===== src/rtl/fetch_pkg.sv =====
// Shared widths, reset PC and state encoding for the instruction fetch block.
package fetch_pkg;

  localparam int FETCH_ADDR_W     = 8;
  localparam int FETCH_DATA_W     = 8;
  localparam int FETCH_FIFO_DEPTH = 2;
  localparam logic [FETCH_ADDR_W-1:0] FETCH_RESET_PC = 8'h00;

  typedef enum logic [1:0] {
    FC_IDLE   = 2'd0,
    FC_FETCH  = 2'd1,
    FC_HALTED = 2'd2
  } fc_state_t;

endpackage


===== src/rtl/fetch_fifo.sv =====
// Small synchronous prefetch FIFO; flush empties it in one cycle and wins over push/pop.
module fetch_fifo #(
  parameter int WIDTH = 16,
  parameter int DEPTH = 2,
  localparam int PTR_W = (DEPTH > 1) ? $clog2(DEPTH) : 1,
  localparam int CNT_W = $clog2(DEPTH) + 1
) (
  input  logic             clk,
  input  logic             reset,
  input  logic             push,
  input  logic             pop,
  input  logic             flush,
  input  logic [WIDTH-1:0] din,
  output logic [WIDTH-1:0] dout,
  output logic [CNT_W-1:0] count
);

  logic [WIDTH-1:0] mem [DEPTH];
  logic [PTR_W-1:0] wr_ptr;
  logic [PTR_W-1:0] rd_ptr;

  assign dout = mem[rd_ptr];

  always_ff @(posedge clk or posedge reset) begin
    if (reset) begin
      wr_ptr <= '0;
      rd_ptr <= '0;
      count  <= '0;
      for (int i = 0; i < DEPTH; i++) mem[i] <= '0;
    end else if (flush) begin
      wr_ptr <= '0;
      rd_ptr <= '0;
      count  <= '0;
    end else begin
      if (push) begin
        mem[wr_ptr] <= din;
        wr_ptr      <= wr_ptr + PTR_W'(1);
      end
      if (pop) rd_ptr <= rd_ptr + PTR_W'(1);
      count <= count + CNT_W'(push) - CNT_W'(pop);
    end
  end

endmodule


===== src/rtl/fetch_controller.sv =====
// Program counter, fetch sequencing and prefetch buffering in front of the decode stage.
//
//   state     | meaning
//   ----------+--------------------------------------------------------
//   FC_IDLE   | after reset, no fetches until start
//   FC_FETCH  | one fetch per cycle while the prefetch buffer has room
//   FC_HALTED | fetching stopped by halt_req, buffer still drains
module fetch_controller
  import fetch_pkg::*;
#(
  parameter int ADDR_W     = FETCH_ADDR_W,
  parameter int DATA_W     = FETCH_DATA_W,
  parameter logic [ADDR_W-1:0] RESET_PC = ADDR_W'(FETCH_RESET_PC),
  parameter int FIFO_DEPTH = FETCH_FIFO_DEPTH
) (
  input  logic              clk,
  input  logic              reset,
  input  logic              start,
  input  logic              halt_req,
  input  logic              redirect_valid,
  input  logic [ADDR_W-1:0] redirect_target,
  output logic [ADDR_W-1:0] imem_addr,
  input  logic [DATA_W-1:0] imem_data,
  output logic              instr_valid,
  output logic [DATA_W-1:0] instr_data,
  output logic [ADDR_W-1:0] instr_pc,
  input  logic              instr_ready,
  output logic              running
);

  localparam int CNT_W = $clog2(FIFO_DEPTH) + 1;

  fc_state_t                  state;
  logic [ADDR_W-1:0]          pc;
  logic [CNT_W-1:0]           fifo_count;
  logic [ADDR_W+DATA_W-1:0]   fifo_dout;
  logic                       push;
  logic                       pop;
  logic                       resume;

  assign imem_addr             = pc;
  assign instr_valid           = (fifo_count != '0);
  assign {instr_pc, instr_data} = fifo_dout;

  // A redirect throws away whatever would have moved through the buffer this cycle.
  assign pop    = instr_valid && instr_ready && !redirect_valid;
  assign push   = (state == FC_FETCH) && !redirect_valid &&
                  ((fifo_count < CNT_W'(FIFO_DEPTH)) || pop);
  assign resume = start && !halt_req && (state != FC_FETCH);

  fetch_fifo #(
    .WIDTH (ADDR_W + DATA_W),
    .DEPTH (FIFO_DEPTH)
  ) u_fifo (
    .clk   (clk),
    .reset (reset),
    .push  (push),
    .pop   (pop),
    .flush (redirect_valid),
    .din   ({pc, imem_data}),
    .dout  (fifo_dout),
    .count (fifo_count)
  );

  always_ff @(posedge clk or posedge reset) begin
    if (reset) begin
      state   <= FC_IDLE;
      pc      <= RESET_PC;
      running <= 1'b0;
    end else begin
      if (redirect_valid) pc <= redirect_target;
      else if (push)      pc <= pc + ADDR_W'(1);

      // Redirect leaves the state alone apart from a concurrent start.
      if (resume) begin
        state   <= FC_FETCH;
        running <= 1'b1;
      end else if (!redirect_valid) begin
        case (state)
          FC_IDLE, FC_HALTED: ;
          FC_FETCH: begin
            if (halt_req) begin
              state   <= FC_HALTED;
              running <= 1'b0;
            end
          end
          default: begin
            state   <= FC_IDLE;
            running <= 1'b0;
          end
        endcase
      end
    end
  end

endmodule

===== config.mk =====
export PLATFORM = asap7
export DESIGN_NAME = fetch_controller
export DESIGN_NICKNAME = d
export VERILOG_FILES = /design/src/rtl/fetch_pkg.sv /design/src/rtl/fetch_fifo.sv /design/src/rtl/fetch_controller.sv
export SDC_FILE = /design/constraint.sdc
export NUM_CORES = 1
export LEC_CHECK = 0
export ABC_AREA = 1
export BUFFER_PORTS_ARGS = -buffer_cell BUFx2_ASAP7_75t_R
export CELL_PAD_IN_SITES_DETAIL_PLACEMENT = 2
export CELL_PAD_IN_SITES_GLOBAL_PLACEMENT = 2
export CORE_MARGIN = 0.75
export CORE_UTILIZATION = 33
export CORNER = BC
export CTS_CLUSTER_SIZE = 25
export DETAILED_ROUTE_END_ITERATION = 10
export PLACE_DENSITY_LB_ADDON = 0.1
export SLEW_MARGIN = 25
export SYNTH_ARGS = -nofsm -noshare
export SYNTH_HDL_FRONTEND = slang
export SYNTH_SLANG_ARGS = --single-unit

===== constraint.sdc =====
# times in ps, capacitances in fF
create_clock -name clk -period 490 [get_ports clk]
set_input_delay 98 -clock clk [delete_from_list [all_inputs] [get_ports clk]]
set_output_delay 98 -clock clk [all_outputs]
set_load 2 [all_outputs]

# Word-level counts from Yosys, hierarchy flattened
# Cells that the tools add are included.
# op_classes
n_addsub	5
order_cmp	4
eq_ne	6
muxes	21
n_bitwise	3
reduce_logical	17
# op_table
cell	count
$mux 16	4
$bwmux 32	1
$demux 16 s1	1
$mux 8	2
$add 8x1->8 const B	1
$mux 2	4
$logic_and 1x1->1	7
$mux 1	7
$reduce_bool 2->1	3
$ge 2x2->1 const B	2
$ne 2x1->1 const B	2
$not 1->2	2
$pmux 2 s2	1
$ne 3x3->1 const B	1
$reduce_and 3->1	1
$add 1x1->1 const B	2
$add 2x1->2	1
$eq 2x1->1 const B	1
$eq 2x2->1 const B	1
$logic_not 1->1	2
$logic_not 2->1	1
$lt 2x1->1 const B	1
$lt 2x2->1 const B	1
$ne 2x2->1 const B	1
other kinds (6)	6
# word_totals
register_bits	47
input_bits	22
out_inout_bits	26
word_cells	64

# Logic depth before layout (Yosys ltp)
# Gate-level depths: netlist of run 1.
# depth
word_depth	8
mapped_depth	7
mapped_depth_nobuf	6

# Hierarchy
# From an unflattened synthesis of run 1, not the netlist that was laid out.
# unflattened
hier_cells	257
hier_area_um2	37.733
# modules_own_cells
module	n_inst	cells_per_inst	area_each_um2	seq_area_each_um2
fetch_fifo	1	167	26.594	13.647
fetch_controller	1	90	11.139	3.791

# Worst setup path before layout of run 1
# OpenSTA, ideal clock, no wires.
# synth_path
kind	flip-flop to output port
start	register u_fifo.rd_ptr
end	output port instr_pc[0]
arrival_ps	117.8
required_ps	392.0
path_slack_ps	274.2
path_stages_with_launch	5
n_path_buf	2
cell_sequence	DFFASRHQNx1 > BUFx2 > BUFx2 > NOR2x1 > AO21x1
# synth_between
elab_chain_len	4
# synth_lines
element	line_no	rtl
start: declaration	fetch_fifo.sv:20	logic [PTR_W-1:0] rd_ptr;
start signal: assignment	fetch_fifo.sv:39	if (pop) rd_ptr <= rd_ptr + PTR_W'(1);
$not 1->2 (implied by the code)	fetch_fifo.sv:22	assign dout = mem[rd_ptr];
$mux 16 (implied by the code) (3 in series)	fetch_fifo.sv:22	
end: declaration	fetch_controller.sv:26	output logic [ADDR_W-1:0] instr_pc,
# Every way passes these cells. The select of a mux whose other input is x is not followed.

# Final worst setup path of run 1
# layout_path
start	register u_fifo.rd_ptr
end	output port instr_data[2]
# layout_between
elab_chain_len	4
# layout_lines
element	line_no	rtl
$not 1->2 (implied by the code)	fetch_fifo.sv:22	
$mux 16 (implied by the code) (3 in series)	fetch_fifo.sv:22	
end: declaration	fetch_controller.sv:25	output logic [DATA_W-1:0] instr_data,
# Every way passes these cells. The select of a mux whose other input is x is not followed.

==> results.sh, run 1 <==
export IMPL_status="finished clean"
export IMPL_synthCells=253
export IMPL_dp_slack_ps=174.8
export IMPL_startpoint_type="flip-flop"
export IMPL_clk_latency_ps=42
export IMPL_wirelength_um=713
export IMPL_clkSlewWorstSetupHoldPaths_ps=33
export IMPL_p_leak_nw=19.13
export IMPL_dp_hpwl_um=517.8
export IMPL_drt_first_pass_iters=3
export IMPL_dieArea_um2=142.8
export IMPL_r2r_end="u_fifo.mem[24]$_DFFE_PP0P_"
export IMPL_yosysTopAreaCell="DFFASRHQNx1"
export IMPL_initial_core_util_pct=33.69
export IMPL_synth_common_cells="DFFASRHQNx1 (46), NAND2x1 (35), INVx1 (33), OA21x2 (27), NOR2x1 (23)"
export IMPL_syn_area_um2=36.03
export IMPL_reg2regPathDepth=4
export IMPL_fin_crit_sh_pct=70.01
export IMPL_ys_top_cells_by_area="DFFASRHQNx1 (48%), NAND2x1 (8.5%), OA21x2 (7.6%), NOR2x1 (5.6%), AO21x1 (4.9%)"
export IMPL_clock_sinks=46
export IMPL_setup_viol=0
export IMPL_worstMarginPinSlew_ps=226.3
export IMPL_cts_setup_buffers=0
export IMPL_critPathCapture="instr_data[2]"
export IMPL_ir_drop_mv=3.175
export IMPL_timing_fmax_ghz=2.915
export IMPL_timing_rr_start="u_fifo.count[1]$_DFF_PP0_"
export IMPL_die_width_um=11.95
export IMPL_area_delta_synth_final_pct=21.04
export IMPL_finalPower_uw=658.2
export IMPL_yosysMostFrequentCell="DFFASRHQNx1"
export IMPL_arrival_ps=245
export IMPL_yosys_warnings=1
export IMPL_ctsLongestPathBuffers=2
export IMPL_ys_seq_area_share_pct=48.40
export IMPL_regToRegSetupSlack_ps=251
export IMPL_place_gp_congestion=0.5091
export IMPL_gr_total_overflow=0
export IMPL_fillers=701
export IMPL_grt_pass1_vias=2509
export IMPL_synth_flop_cell="DFFASRHQNx1"
export IMPL_synthArstFlopShare_pct=100.0
export IMPL_period_minus_slack_ps=343.1
export IMPL_cts_buffers=5
export IMPL_ios=48
export IMPL_via_count=2400
export IMPL_drive_above_1_share_pct=29.53
export IMPL_grt_start_max_net_pins=47
export IMPL_htreeDepth=2
export IMPL_maxCapViolations=0
export IMPL_grtUsageTotal_pct=6.642
export IMPL_final_max_slew_viol_count=0
export IMPL_crit_type="flip-flop to output pin"
export IMPL_multi_input_area_um2=15.95
export IMPL_wire_per_inst_um=1.706
export IMPL_ys_ff_latch=46
export IMPL_crit_path_end_kind="output pin"
export IMPL_drc_errors=0
export IMPL_regArea_um2=17.44
export IMPL_grt_pass1_wl_mm=1.171
export IMPL_avgSynthCellArea_um2=0.1424
export IMPL_synthDistinctLibCells=28
export IMPL_fin_nets=363
export IMPL_viasPerCell=5.742
export IMPL_skew_ps=4.347
export IMPL_drt_iter0_drc=54
export IMPL_hold_class="flip-flop to flip-flop"
export IMPL_setup_tns_ps=0
export IMPL_diodes=0
export IMPL_power_density_mw_per_mm2=15090
export IMPL_root_buffer="BUFx2"
export IMPL_required_ps=392
export IMPL_postRouteAntennaNets=0
export IMPL_rsz0062_at_grt="false"
export IMPL_ctsHoldBuffers=0
export IMPL_timing_final_ws_setup_ps=146.9
export IMPL_tritoncts="built"
export IMPL_crit_start="u_fifo.rd_ptr$_DFFE_PP0P_"
export IMPL_final_hold_violation_count=0
export IMPL_die_h_um=11.95
export IMPL_io_buffers=47
export IMPL_yosysTopAreaCellShare_pct=48.40
export IMPL_max_slew_margin_pct=29.29
export IMPL_fp_row_count=38
export IMPL_path_max_fanout=34
export IMPL_core_um2=106.9
export IMPL_cts_resized=0
-- power breakdown --
| group | switching, mW | internal, mW |
|---|---|---|
| clock network | 0.0476 | 0.0428 |
| logic | 0.149 | 0.148 |
| registers | 0.0506 | 0.220 |
-- final cells by class --
type,instances,area share [%]
clock buffers,7,1.906
well taps,76,5.082
multi-input cells,159,36.58
repair buffers,48,8.058
flip-flops and latches,46,39.99
tie cells,46,4.614
inverters,35,3.611
clock inverters,1,0.1672
-- registers in the layout, indices dropped and copies added, names as in the netlist --
name / count
u_fifo.count: 2
u_fifo.rd_ptr: 1
imem_addr: 8
u_fifo.wr_ptr: 1
state: 2
u_fifo.mem: 32
-- kinds of logic after synthesis --
| family | share of synthesized area, % |
|---|---|
| other | 0.1214 |
| xor gates and xnor gates | 0.8903 |
| DFF | 48.40 |
| AOI/OAI and AO/OA | 22.46 |
| and+or+nand+nor | 20.92 |
| buffers and inverters | 7.204 |
-- placed cells by master, fill, tap and decap left out, types with 2 or more instances in the layout --
cell type     n
AND2x2        4
AND3x1        8
AO21x1       20
AO21x2        5
AOI21x1       7
AOI22x1       4
BUFx12        2
BUFx2        52
DFFASRHQNx1  46
INVx1        33
INVx3         2
NAND2x1      35
NAND2x2       3
NAND3x1       2
NOR2x1       23
NOR3x1        2
OA21x2       27
OAI21x1      11
TIEHIx1      46
XOR2x2        2
-- per-layer routing --
metal | share of wire [%] | global-route usage (%) | up-vias | wire [um]
M7 | 0 | 0 | - | 0
M6 | 0 | 0 | 0 | 0
M5 | 3.2 | 1.968 | 0 | 23
M4 | 6.2 | 2.389 | 28 | 44
M3 | 50 | 13.66 | 86 | 355
M2 | 41 | 14.46 | 1347 | 290
M1 | - | - | 939 | -
-- stage by stage --
stage / std cells / instance area, um2 / utilization [%] / hold slack, ps
2_1_floorplan: 298 / 38.00 / - / 43.78
3_3_place_gp: 410 / 42.70 / 39.94 / 44.97
3_5_place_dp: 410 / 42.70 / 39.94 / 45.73
4_1_cts: 418 / 43.61 / 40.78 / 45.20
5_1_grt: 418 / 43.61 / 40.78 / 45.93
6_report: 418 / 43.61 / 40.78 / 45.07
-- worst min-delay path by stage --
stage	startpoint	end	depth (start not counted)
after CTS	u_fifo.wr_ptr$_DFFE_PP0P_	u_fifo.wr_ptr$_DFFE_PP0P_	1
final	u_fifo.wr_ptr$_DFFE_PP0P_	u_fifo.wr_ptr$_DFFE_PP0P_	1
after global routing	u_fifo.wr_ptr$_DFFE_PP0P_	u_fifo.wr_ptr$_DFFE_PP0P_	1
after detailed placement	imem_addr[2]$_DFFE_PP0P_	imem_addr[2]$_DFFE_PP0P_	1
after floorplan	u_fifo.wr_ptr$_DFFE_PP0P_	u_fifo.wr_ptr$_DFFE_PP0P_	1
after global placement	u_fifo.wr_ptr$_DFFE_PP0P_	u_fifo.wr_ptr$_DFFE_PP0P_	1
-- critical path, cell delays in order, from the launching register on --
cell and delay (ps):
DFFASRHQNx1 131, NAND2x1 30, OA21x2 19, BUFx2 16
Note: power is estimated with default switching activity, not from simulation.
==> run 2: changes to the inputs <==
Clock period 490 ps to 280 ps, I/O delays scaled along.
==> run 2 against run 1 <==
  * Highest routed layer unchanged
  * Largest cell class unchanged
  * Setup slack got worse by 96 ps
  * Non-clock buffer count is 6 higher
  * Critical path type unchanged
  * First-iteration DRC count is 5.6% lower
  * Global-route usage increased by 0.23 points
  * Total power grew 75%
==> results.sh, run 2 (same netlist as run 1, synthesis figures left out) <==
export IMPL_crit_path_end_kind="output pin"
export IMPL_drc_errors=0
export IMPL_tritoncts="built"
export IMPL_initial_core_util_pct=33.69
export IMPL_setup_tns_ps=0
export IMPL_fin_crit_sh_pct=81.96
export IMPL_fin_nets=369
export IMPL_diodes=0
export IMPL_ios=48
export IMPL_root_buffer="BUFx2"
export IMPL_combPwrFrac_pct=46.8
export IMPL_gr_total_overflow=0
export IMPL_ctsLongestPathBuffers=2
export IMPL_grtUsageTotal_pct=6.872
export IMPL_crit_family="flip-flops"
export IMPL_final_cell_mix="BUFx2 (53), DFFASRHQNx1 (46), TIEHIx1 (46)"
export IMPL_required_ps=224
export IMPL_regToRegSetupSlack_ps=73
export IMPL_min_delay_start="redirect_target[4]"
export IMPL_grt_start_max_net_pins=28
export IMPL_layout_commonest_cell="BUFx2"
export IMPL_via_count=2477
export IMPL_path_cells="BUFx3, NAND2x1, OA21x2, BUFx2"
export IMPL_hold_end="imem_addr[4]$_DFFE_PP0P_"
export IMPL_ctsHoldBuffers=0
export IMPL_drt_first_pass_iters=4
export IMPL_dr_wl_m3_um=357
export IMPL_reg2regPathDepth=5
export IMPL_clock_sinks=46
export IMPL_htreeDepth=2
export IMPL_r2r_end="u_fifo.mem[31]$_DFFE_PP0P_"
export IMPL_startpoint_type="flip-flop"
export IMPL_final_hold_violation_count=0
export IMPL_arrival_ps=174
export IMPL_io_buffers=47
export IMPL_core_um2=106.9
export IMPL_fp_row_count=38
export IMPL_path_buf_inv=2
export IMPL_power_frac_seq_pct=40.2
export IMPL_cts_buffers=5
export IMPL_wire_per_inst_um=1.757
export IMPL_finalPower_mw=1.151
export IMPL_die_width_um=11.95
export IMPL_grt_pass1_wl_mm=1.212
export IMPL_m2Wirelength_um=328
export IMPL_fillers=691
export IMPL_cp_slowest_cell="DFFASRHQNx1"
export IMPL_multi_input_area_um2=15.95
export IMPL_viasPerCell=5.842
export IMPL_clkSlewWorstSetupHoldPaths_ps=31
export IMPL_crit_type="flip-flop to output pin"
export IMPL_dp_hpwl_um=559.7
export IMPL_area_delta_synth_final_pct=22.66
export IMPL_skew_ps=4.452
export IMPL_ir_drop_mv=6.286
export IMPL_p_leak_nw=19.89
export IMPL_cts_resized=0
export IMPL_regArea_um2=17.44
export IMPL_p_int_uw=717.5
export IMPL_swShare_pct=37.69
export IMPL_status="finished clean"
export IMPL_switchingPower_uw=433.9
export IMPL_wirelength_um=745
export IMPL_power_frac_clock_pct=13.0
export IMPL_cp_slowest_stage_delay_ps=48
export IMPL_timing_fmax_ghz=4.357
export IMPL_maxCapViolations=0
export IMPL_rsz0062_at_grt="false"
export IMPL_worstMarginPinSlew_ps=141.1
export IMPL_period_minus_slack_ps=229.5
export IMPL_grt_pass1_vias=2544
export IMPL_max_flop_register="u_fifo.mem"
export IMPL_postRouteAntennaNets=0
export IMPL_dieArea_um2=142.8
export IMPL_drive_above_1_share_pct=30.75
export IMPL_final_max_slew_viol_count=0
export IMPL_clk_latency_ps=42
export IMPL_setup_viol=0
export IMPL_hold_class="input port to flip-flop"
export IMPL_largest_reg_flops=32
export IMPL_drt_iter0_drc=51
export IMPL_path_max_fanout=20
export IMPL_wl_m4_um=35
export IMPL_holdPathStages=3
export IMPL_place_gp_congestion=0.5293
export IMPL_cts_setup_buffers=0
export IMPL_power_density_mw_per_mm2=26060
export IMPL_die_h_um=11.95
export IMPL_timing_rr_start="u_fifo.count[1]$_DFF_PP0_"
export IMPL_max_slew_margin_pct=55.91
-- run 2: area by class of cell --
type                       count  share of cell area [%]
clock buffer                   8                   1.914
multi-input combinational    159                   36.09
tap                           76                   5.015
tie                           46                   4.553
inverter                      35                   3.563
timing repair buffer          54                   9.403
sequential                    46                   39.46
-- run 2: stage by stage --
| step | utilization [%] | area, um2 | std cells | hold slack (ps) | worst slack (ps) |
|---|---|---|---|---|---|
| 2_1_floorplan | - | 38.00 | 298 | 43.78 | 106.0 |
| 3_3_place_gp | 40.54 | 43.35 | 416 | 45.45 | 66.35 |
| 3_5_place_dp | 40.54 | 43.35 | 416 | 45.82 | 63.82 |
| 4_1_cts | 41.33 | 44.19 | 424 | 21.92 | 51.04 |
| 5_1_grt | 41.33 | 44.19 | 424 | 20.31 | 42.55 |
| 6_report | 41.33 | 44.19 | 424 | 22.99 | 50.50 |
-- run 2: power groups by stage --
stage,registers [mW],logic (mW),clock network [mW]
floorplan,0.460,0.440,0
global placement,0.472,0.541,0
detailed placement,0.472,0.546,0
CTS,0.465,0.547,0.154
global route,0.471,0.570,0.160
finish,0.463,0.539,0.149
-- run 2: routing by layer --
metal,up-vias,GRT usage (%),part of all wire [%]
M2,1406,15.79,44
M1,951,-,-
M3,88,13.77,48
M4,32,2.015,4.7
M5,0,2.087,3.2
M6,0,0,0
M7,-,0,0
-- run 2: how the worst max path moves through the flow --
| stage | start | to | slack, ps | depth (start not counted) |
|---|---|---|---|---|
| floorplan | state[0]$_DFFE_PP0P_ | u_fifo.count[0]$_DFF_PP0_ | 106 | 6 |
| global placement | redirect_valid | u_fifo.mem[21]$_DFFE_PP0P_ | 66 | 8 |
| detailed placement | redirect_valid | u_fifo.mem[23]$_DFFE_PP0P_ | 64 | 8 |
| CTS | u_fifo.rd_ptr$_DFFE_PP0P_ | instr_pc[0] | 51 | 4 |
| global route | u_fifo.rd_ptr$_DFFE_PP0P_ | instr_data[1] | 43 | 4 |
| finish | u_fifo.rd_ptr$_DFFE_PP0P_ | instr_data[4] | 50 | 4 |
-- run 2: worst min-delay path: stages --
cell and delay (ps):
BUFx2 11, AOI22x1 7, NAND2x1 5
==> run 3: changes to the inputs <==
Clock period 280 ps to 210 ps, I/O delays scaled along.
==> run 3 against run 2 <==
  * Flip-flop and latch count is the same
  * First-iteration DRC count shrank 69%
  * Setup slack lost 43 ps
  * Hold slack lost 15 ps
  * Clock power grew 5%
  * Register-to-register slack lost 56 ps
  * Wire length grew 0.13%
  * Core utilization grew 0.29 points
==> results.sh, run 3 (same netlist as run 1, synthesis figures left out) <==
export IMPL_whs_ps=8.383
export IMPL_power_density_mw_per_mm2=34020
export IMPL_drt_first_pass_iters=3
export IMPL_dp_hpwl_um=534.9
export IMPL_p_leak_nw=20.38
export IMPL_layout_commonest_cell="BUFx2"
export IMPL_drive_above_1_share_pct=31.62
export IMPL_dp_slack_ps=16.74
export IMPL_htreeDepth=2
export IMPL_gr_total_overflow=0
export IMPL_rsz0062_at_grt="true"
export IMPL_arrival_ps=161
export IMPL_drc_errors=0
export IMPL_ctsLongestPathBuffers=2
export IMPL_maxCapViolations=0
export IMPL_largest_reg_flops=32
export IMPL_timing_fmax_ghz=4.933
export IMPL_dr_wl_m3_um=360
export IMPL_max_slew_margin_pct=60.86
export IMPL_via_count=2471
export IMPL_final_cell_mix="BUFx2 (52), DFFASRHQNx1 (46), TIEHIx1 (46)"
export IMPL_diodes=0
export IMPL_setup_tns_ps=0
export IMPL_area_delta_synth_final_pct=23.51
export IMPL_wirelength_um=746
export IMPL_required_ps=168
export IMPL_worstMarginPinSlew_ps=125.3
export IMPL_clk_latency_ps=42
export IMPL_fp_row_count=38
export IMPL_m2Wirelength_um=321
export IMPL_tritoncts="built"
export IMPL_path_max_fanout=18
export IMPL_postRouteAntennaNets=0
export IMPL_place_area_um2=43.55
export IMPL_final_hold_violation_count=0
export IMPL_crit_type="flip-flop to output pin"
export IMPL_io_buffers=47
export IMPL_viasPerCell=5.787
export IMPL_drt_iter0_drc=16
export IMPL_place_gp_congestion=0.5210
export IMPL_wire_per_inst_um=1.747
export IMPL_initial_core_util_pct=33.69
export IMPL_ctsHoldBuffers=0
export IMPL_root_buffer="BUFx2"
export IMPL_ir_drop_mv=9.239
export IMPL_clock_sinks=46
export IMPL_timing_final_ws_setup_ps=7.300
export IMPL_final_design_area_no_fill_um2=44.50
export IMPL_die_width_um=11.95
export IMPL_hold_class="input port to flip-flop"
export IMPL_ios=48
export IMPL_core_um2=106.9
export IMPL_max_flop_register="u_fifo.mem"
export IMPL_dieArea_um2=142.8
export IMPL_grt_pass1_vias=2470
export IMPL_fin_nets=374
export IMPL_fin_crit_sh_pct=96.52
export IMPL_fillers=703
export IMPL_clkSlewWorstSetupHoldPaths_ps=31
export IMPL_cts_buffers=5
export IMPL_grt_start_max_net_pins=47
export IMPL_period_minus_slack_ps=202.7
export IMPL_crit_path_end_kind="output pin"
export IMPL_die_h_um=11.95
export IMPL_startpoint_type="flip-flop"
export IMPL_grt_pass1_wl_mm=1.178
export IMPL_setup_viol=0
export IMPL_grtUsageTotal_pct=6.705
export IMPL_final_max_slew_viol_count=0
export IMPL_status="finished clean"
export IMPL_wl_m4_um=38
export IMPL_skew_ps=4.416
## run 3: changes by cell type in the layout (fill, tap and decap cells not counted)
cell | before | now
BUFx12 | 1 | 0
BUFx2 | 53 | 52
BUFx3 | 5 | 8
BUFx6f | 2 | 3
NAND2x2 | 3 | 4
NOR2x1 | 23 | 22
NOR2x2 | 1 | 2
## run 3: area by class of cell
type | count | area (um2) | area share [%]
tie cells | 46 | 2.012 | 4.522
multi-input cells | 160 | 16.15 | 36.30
flip-flops and latches | 46 | 17.44 | 39.19
repair buffers | 58 | 4.564 | 10.26
well taps | 76 | 2.216 | 4.980
clock buffers | 6 | 0.5395 | 1.212
inverters | 35 | 1.575 | 3.539
## run 3: path summary, 6_finish.rpt
check	startpoint	end	slack (ps)	cells past startpoint
setup reg to reg	state[0]$_DFFE_PP0P_	u_fifo.mem[20]$_DFFE_PP0P_	17	7
max in group asynchronous	reset	u_fifo.mem[23]$_DFFE_PP0P_	150	3
min in group asynchronous	reset	u_fifo.mem[31]$_DFFE_PP0P_	27	3
hold reg to reg	u_fifo.wr_ptr$_DFFE_PP0P_	u_fifo.wr_ptr$_DFFE_PP0P_	46	1
setup / recovery	u_fifo.rd_ptr$_DFFE_PP0P_	instr_data[1]	7	4
hold / removal	redirect_target[4]	imem_addr[4]$_DFFE_PP0P_	8	3
## run 3: critical path, stage by stage (launching register included)
cell	delay [ps]
DFFASRHQNx1	52
BUFx6f	24
NAND2x1	11
OA21x2	16
BUFx2	14
## run 3: repair_timing
action | CTS | global route
endpoints found under the hold margin | 0 | 0
resized for setup | 0 | 8
setup endpoints to repair | 0 | 19
setup buffers | 0 | 1
## run 3: where the power goes
group | switching, mW | internal, mW
Clock | 0.102 | 0.0539
Sequential | 0.102 | 0.513
Combinational | 0.378 | 0.364
Total | 0.583 | 0.931
## run 3: metal layers
layer  vias to the layer above  global-route usage, %  part of all wire, %
M1                         960                      -                    -
M2                        1393                  15.30                   43
M3                          90                  13.42                   48
M4                          28                  2.101                  5.1
M5                           0                  2.057                  3.4
M6                           0                      0                    0
M7                           -                      0                    0
## run 3: per-stage QoR
step / utilization [%] / total power [mW] / instances
after floorplan: - / 1.200 / 298
after global placement: 40.73 / 1.357 / 419
after detailed placement: 40.73 / 1.365 / 419
after CTS: 41.23 / 1.517 / 425
after global routing: 41.61 / 1.579 / 427
final: 41.61 / 1.514 / 427
